$ cat config.mk
export PLATFORM = ihp-sg13g2
export DESIGN_NAME = bcd_to_bin_seq_flat
export DESIGN_NICKNAME = d
export VERILOG_FILES = /design/src/rtl/bcd_to_bin_seq_pkg.sv /design/src/rtl/bcd_to_bin_seq_if.sv /design/src/rtl/bcd_digit_mac.sv /design/src/rtl/bcd_to_bin_seq.sv /design/src/flat_wrapper.sv
export SDC_FILE = /design/constraint.sdc
export NUM_CORES = 1
export LEC_CHECK = 0
export BUFFER_PORTS_ARGS = -buffer_cell sg13g2_buf_2
export CAP_MARGIN = 20
export CORE_MARGIN = 20
export CORE_UTILIZATION = 55
export CTS_CLUSTER_SIZE = 6
export DETAILED_ROUTE_END_ITERATION = 10
export GPL_TIMING_DRIVEN = 0
export PLACE_DENSITY = 0.86
export SYNTH_ARGS = -nofsm -noshare
export SYNTH_HDL_FRONTEND = slang
export SYNTH_SLANG_ARGS = --single-unit
$ cat constraint.sdc
create_clock -name i_clk -period 1.7 [get_ports i_clk]
set_clock_uncertainty 0.2 [all_clocks]
set_input_delay 0.425 -clock i_clk [delete_from_list [all_inputs] [get_ports i_clk]]
set_output_delay 0.425 -clock i_clk [all_outputs]
set_load 0.05 [all_outputs]
$ cat src/rtl/bcd_to_bin_seq_pkg.sv
// bcd_pkg: shared types and constants for the sequential BCD-to-binary converter.
//   state_t      - controller states (IDLE, CONV, DONE)
//   DIGIT_W      - bits per BCD digit
//   MAX_DIGIT    - largest legal BCD digit value
//   is_bad_digit - true when a nibble is not a legal BCD digit
package bcd_pkg;

  typedef enum logic [1:0] {
    IDLE,
    CONV,
    DONE
  } state_t;

  localparam int unsigned DIGIT_W   = 4;
  localparam logic [3:0]  MAX_DIGIT = 4'd9;

  function automatic logic is_bad_digit(input logic [DIGIT_W-1:0] d);
    return (d > MAX_DIGIT);
  endfunction

endpackage

$ cat src/rtl/bcd_to_bin_seq_if.sv
// bcd_to_bin_seq_if: input and output valid/ready channels of the converter.
// Signal names are from the converter's point of view.
//   i_valid/o_ready/i_bcd - input word handshake (packed BCD, MS digit on top)
//   o_valid/i_ready/o_bin - result handshake
//   o_err                 - illegal-digit flag, qualified by o_valid
// Modports: slave = converter, master = upstream/downstream environment.
interface bcd_to_bin_seq_if #(
  parameter int NUM_DIGITS = 4,
  parameter int BIN_W      = 14
);
  logic                                 i_valid;
  logic                                 o_ready;
  logic [bcd_pkg::DIGIT_W*NUM_DIGITS-1:0] i_bcd;
  logic                                 o_valid;
  logic                                 i_ready;
  logic [BIN_W-1:0]                     o_bin;
  logic                                 o_err;

  modport slave (
    input  i_valid, i_bcd, i_ready,
    output o_ready, o_valid, o_bin, o_err
  );

  modport master (
    output i_valid, i_bcd, i_ready,
    input  o_ready, o_valid, o_bin, o_err
  );
endinterface

$ cat src/rtl/bcd_digit_mac.sv
// bcd_digit_mac: combinational fold step o_acc = i_acc*10 + i_digit.
//   i_acc   - running accumulator (ACC_W bits)
//   i_digit - next BCD digit (not range-checked here)
//   o_acc   - result truncated to ACC_W bits
module bcd_digit_mac
  import bcd_pkg::*;
#(
  parameter int ACC_W = 18
) (
  input  logic [ACC_W-1:0]   i_acc,
  input  logic [DIGIT_W-1:0] i_digit,
  output logic [ACC_W-1:0]   o_acc
);
  // x10 as shift-and-add: 8x + 2x
  always_comb begin
    o_acc = (i_acc << 3) + (i_acc << 1) + ACC_W'(i_digit);
  end
endmodule

$ cat src/rtl/bcd_to_bin_seq.sv
// bcd_to_bin_seq: sequential N-digit BCD-to-binary converter. Accepts a packed
// BCD word, folds one digit per clock (MS digit first) as acc = acc*10 + digit,
// then presents the binary result until the downstream takes it.
// Ports:
//   i_clk   - clock, rising edge
//   i_rst_n - asynchronous active-low reset
//   bus     - bcd_to_bin_seq_if.slave (input word and result handshakes)
// Build option: define BCD2BIN_DIGIT_CHECK_EN to compile in the per-digit range
// check driving o_err; otherwise o_err is constant 0.
module bcd_to_bin_seq
  import bcd_pkg::*;
#(
  parameter int NUM_DIGITS = 4,
  parameter int BIN_W      = 14
) (
  input  logic           i_clk,
  input  logic           i_rst_n,
  bcd_to_bin_seq_if.slave bus
);
  localparam int unsigned ACC_W  = BIN_W + 4;
  localparam int unsigned CNT_W  = $clog2(NUM_DIGITS) + 1;
  localparam int unsigned WORD_W = DIGIT_W * NUM_DIGITS;
  localparam logic [CNT_W-1:0] LAST_CNT = CNT_W'(NUM_DIGITS - 1);

  state_t             r_state;
  logic [WORD_W-1:0]  r_word;
  logic [ACC_W-1:0]   r_acc;
  logic [CNT_W-1:0]   r_cnt;
  logic               r_ready;
  logic               r_valid;
  logic [BIN_W-1:0]   r_bin;

  logic [DIGIT_W-1:0] w_digit;
  logic [ACC_W-1:0]   w_mac;

  // The captured word is shifted left one digit per fold, so the top nibble is
  // always digit[NUM_DIGITS-1-cnt]; this avoids a variable-index mux.
  assign w_digit = r_word[WORD_W-1 -: DIGIT_W];

  bcd_digit_mac #(
    .ACC_W (ACC_W)
  ) u_mac (
    .i_acc   (r_acc),
    .i_digit (w_digit),
    .o_acc   (w_mac)
  );

`ifdef BCD2BIN_DIGIT_CHECK_EN
  logic r_err;
  logic r_err_acc;
  logic w_bad;

  assign w_bad = is_bad_digit(w_digit);

  // Error is gathered during CONV and only published on entry to DONE so that
  // o_err moves together with o_bin.
  always_ff @(posedge i_clk or negedge i_rst_n) begin
    if (!i_rst_n) begin
      r_err     <= 1'b0;
      r_err_acc <= 1'b0;
    end else begin
      case (r_state)
        IDLE: begin
          if (bus.i_valid) begin
            r_err     <= 1'b0;
            r_err_acc <= 1'b0;
          end
        end
        CONV: begin
          r_err_acc <= r_err_acc | w_bad;
          if (r_cnt == LAST_CNT) begin
            r_err <= r_err_acc | w_bad;
          end
        end
        default: ;
      endcase
    end
  end

  assign bus.o_err = r_err;
`else
  assign bus.o_err = 1'b0;
`endif

  always_ff @(posedge i_clk or negedge i_rst_n) begin
    if (!i_rst_n) begin
      r_state <= IDLE;
      r_word  <= '0;
      r_acc   <= '0;
      r_cnt   <= '0;
      r_ready <= 1'b1;
      r_valid <= 1'b0;
      r_bin   <= '0;
    end else begin
      case (r_state)
        IDLE: begin
          if (bus.i_valid) begin
            r_word  <= bus.i_bcd;
            r_acc   <= '0;
            r_cnt   <= '0;
            r_ready <= 1'b0;
            r_state <= CONV;
          end
        end
        CONV: begin
          r_acc  <= w_mac;
          r_word <= r_word << DIGIT_W;
          r_cnt  <= r_cnt + 1'b1;
          if (r_cnt == LAST_CNT) begin
            r_bin   <= w_mac[BIN_W-1:0];
            r_valid <= 1'b1;
            r_state <= DONE;
          end
        end
        DONE: begin
          if (bus.i_ready) begin
            r_valid <= 1'b0;
            r_ready <= 1'b1;
            r_state <= IDLE;
          end
        end
        default: begin
          r_state <= IDLE;
          r_ready <= 1'b1;
          r_valid <= 1'b0;
        end
      endcase
    end
  end

  assign bus.o_ready = r_ready;
  assign bus.o_valid = r_valid;
  assign bus.o_bin   = r_bin;
endmodule

$ cat src/flat_wrapper.sv
// flat-port wrapper written by rule: the top's interface ports become plain ports
module bcd_to_bin_seq_flat import bcd_pkg::*;
#(
  parameter int NUM_DIGITS = 4,
  parameter int BIN_W      = 14
)
  (i_clk, i_rst_n, bus_i_valid, bus_i_bcd, bus_i_ready, bus_o_ready, bus_o_valid, bus_o_bin, bus_o_err);
  bcd_to_bin_seq_if #(.NUM_DIGITS(NUM_DIGITS), .BIN_W(BIN_W)) bus_i ();
  input  logic i_clk;
  input  logic i_rst_n;
  input wire logic [$bits(bus_i.i_valid)-1:0] bus_i_valid;
  input wire logic [$bits(bus_i.i_bcd)-1:0] bus_i_bcd;
  input wire logic [$bits(bus_i.i_ready)-1:0] bus_i_ready;
  output wire logic [$bits(bus_i.o_ready)-1:0] bus_o_ready;
  output wire logic [$bits(bus_i.o_valid)-1:0] bus_o_valid;
  output wire logic [$bits(bus_i.o_bin)-1:0] bus_o_bin;
  output wire logic [$bits(bus_i.o_err)-1:0] bus_o_err;
  assign bus_i.i_valid = bus_i_valid;
  assign bus_i.i_bcd = bus_i_bcd;
  assign bus_i.i_ready = bus_i_ready;
  assign bus_o_ready = bus_i.o_ready;
  assign bus_o_valid = bus_i.o_valid;
  assign bus_o_bin = bus_i.o_bin;
  assign bus_o_err = bus_i.o_err;
  bcd_to_bin_seq #(.NUM_DIGITS(NUM_DIGITS), .BIN_W(BIN_W)) u_core (.i_clk(i_clk), .i_rst_n(i_rst_n), .bus(bus_i));
endmodule
==> metrics.txt <==
initial drt markers=roughly 360; post-layout min period=about 1800 ps; post-synthesis register bit count=50; max-fanout violation count=0; failing checks=setup timing; area delta synth->final=16.6%; fin crit share=1.05; largest family of logic cells by synthesized area=simple AND/OR/NAND/NOR gates; commonest non-fill, non-tap cell in the layout=buf_1; Distinct cells, synth=35; Initial Util=0.581; worst r2r src=u_core.r_acc[7]; die area=between 20,000 and 25,000 um^2; worst setup path class=flop to flop; first-pass GRT wire length=between 20 and 25 mm; max-cap viol count=0; RSZ-0062 raised after global routing=true; Setup crit end kind=flop; overall power=~7.1 mW; GRT Metal2 Usage=0.229; routed wl Metal3=approximately 6 mm; Power Dens Cells=~960 nW/um^2; hold wc startpoint=u_core.bus.o_bin[10]; leading area contributor after synthesis=dfrbpq_1; wl on Metal2=~7 mm; WHS=88.6 ps; clock-pin slew on the worst setup and hold paths=around 50 ps; Tot GR Track Use=0.0893; Post-Syn Area=between 6000 and 7000 um^2; fmax=560 MHz; buffers and inverters on the worst path=3; Max stage delay on crit path=about 250 ps; largest cells by area after synthesis=dfrbpq_1 39%, o21ai_1 8.6%, nand2_1 7.0%, a21oi_1 4.0%, xnor2_1 3.4%; status=finished with violations; most frequent cell on the critical path=buf_2; post-synthesis simple-gate area fraction=0.251; Required @ worst endpoint=roughly 1600 ps; # Taps=0; site row count=27; I/O pin cnt=37; Detailed Place HPWL=~11 mm; Slew @ Worst Pin=277 ps; crit-path leading delay family=compound AO/OA/AOI/OAI gates; Seq/Total Area, Yosys=0.386; TNS Setup=-388 ps; Final Setup Violations=9; clock tree buffer depth=2; Antenna Cells=0; initial antenna violation count=0; GR Util Metal4=0.00792; Synth Area per Inst=14.2 um^2; CTS tree=built; GR peak layer=Metal2; Synth top area share=0.386; worst vdd ir=21,300 uV; xor/xnor share of the synthesized area=0.0641; most frequent cells in the layout=64 x buf_1, 60 x o21ai_1, 59 x nand2_1; via count=about 3,700; clock sinks=50; Metal3 GRT Util=0.133; DRC Markers=0; Syn. warnings=1; final wirelength=~14 mm; PnR worst setup slack=-84.8 ps; Pre-antenna DRT Iters=4; post-synthesis mux area share=0.0143; later-pin clock latency in the skew report=around 240 ps; vias per cell=between 6 and 7; Place WS=-306 ps; Die Width=147 um; Port Buf Inserts=35; Final Hold Fails=0; crit-path max FO=8; grt total ovfl=0; Die Ht=around 150 um; Root Driver=buf_4; worst-path cell chain=buf_2 -> buf_2 -> buf_2 -> nand2b_2 -> o21ai_1 -> nand2_1 -> a221oi_1 -> a21oi_1 -> xnor2_1 -> o21ai_1; start point of the critical path=u_core.r_acc[7]; Worst Path Arrival=1690 ps; Final nets=roughly 570; H-tree Lvls=3; Post-Synthesis Cells=roughly 450; Crit-path slowest cell=a221oi_1; Routed Antenna Nets=0; pin count of the biggest net entering global routing=9; WL per Instance=approximately 26 um; Slew headroom=0.889; Core Box Area=~11,000 um^2; Metal4 wire len=1.29 mm; Synth Flop Type=dfrbpq_1; RD Place Congestion=0.513; Min-Delay Path Class=flop to flop; post-synthesis compound-gate area fraction=0.190; Mapped Nets=approximately 470; total leakage power=approximately 270 nW; crit start category=flop; ratio of cells with drive above 1 in the final layout=0.179; cts bufs inserted=9; number of global-route vias before repair=about 3,600; Final Slew Violations=0
[flip-flops by register name (all words and copies together) (netlist names)]
name and count:
u_core.bus.o_bin 14, u_core.bus.o_ready 1, u_core.bus.o_valid 1, u_core.r_acc 13, u_core.r_cnt 3, u_core.r_state 2
u_core.r_word 16
[final cells by class]
| cell class | instances | area, um^2 |
|---|---|---|
| clock buffers | 9 | 131 |
| clock inverters | 6 | 32.7 |
| plain buffers | 37 | 372 |
| tie cells | 1 | 7.26 |
| flip-flops and latches | 50 | 2460 |
| multi-input cells | 336 | 3320 |
| fillers | 532 | 3530 |
| inverters | 20 | 111 |
| repair buffers | 99 | 965 |
[repair_timing]
action | in CTS | in global routing
setup endpoints to repair | 27 | 21
pin swaps | 23 | 23
hold buffers | 0 | 0
setup buffers | 16 | 11
resized for setup | 34 | 21
[metrics by stage]
step           std cells  utilization  instance area, um^2
2_1_floorplan        448            -                 6340
3_3_place_gp         483        0.610                 6660
3_5_place_dp         521        0.635                 6940
4_1_cts              550        0.669                 7310
5_1_grt              558        0.677                 7400
6_report             558        0.677                 7400
[cell usage after synthesis (7+ instances only)]
| cell type | n |
|---|---|
| and2_1 | 21 |
| a221oi_1 | 9 |
| nand2_1 | 61 |
| nor2_1 | 27 |
| nand2b_1 | 10 |
| a21o_1 | 8 |
| buf_2 | 8 |
| o21ai_1 | 60 |
| buf_1 | 25 |
| nand3_1 | 20 |
| nand4_1 | 7 |
| dfrbpq_1 | 50 |
| inv_1 | 19 |
| a21oi_1 | 28 |
| a22oi_1 | 15 |
| xnor2_1 | 15 |
| xor2_1 | 13 |
| nor3_1 | 9 |
[path summary, 6_finish.rpt]
| path | slack, ps | depth (start not counted) | end |
|---|---|---|---|
| setup / recovery | -80 | 10 | u_core.bus.o_bin[11] |
| hold / removal | 90 | 2 | u_core.bus.o_bin[10] |
| setup reg to reg | -80 | 10 | u_core.bus.o_bin[11] |
| hold reg to reg | 90 | 2 | u_core.bus.o_bin[10] |
| max in group asynchronous | 220 | 5 | u_core.r_word[11] |
| min in group asynchronous | 310 | 2 | u_core.r_acc[8] |
[tightest hold or removal path: cells and delay by family, from the launching register on]
| family | cells | cell delay (ps) |
|---|---|---|
| AO/OA/AOI/OAI | 1 | 40 |
| flip-flops | 1 | 180 |
| AND/OR/NAND/NOR | 1 | 30 |
[logic make-up (layout without fill, tap and decap cells)]
group | after synthesis | after routing
AOI/OAI and AO/OA | 121 | 121
DFF | 50 | 50
other | 1 | 1
buffers and inverters | 61 | 171
and+or+nand+nor | 182 | 182
muxes | 5 | 5
xor gates and xnor gates | 28 | 28
[metal layers]
layer,vias to the layer above,share of wire
Metal1,1796,-
Metal2,1703,0.49
Metal3,212,0.42
Metal4,0,0.090
Metal5,-,0
[power by group]
group          switching [mW]  total [mW]  internal, mW
combinational            2.40        4.08          1.68
clock                   0.271       0.477         0.206
sequential              0.204        2.56          2.36
total                    2.87        7.12          4.24
Power figures use the tool's default switching activity.
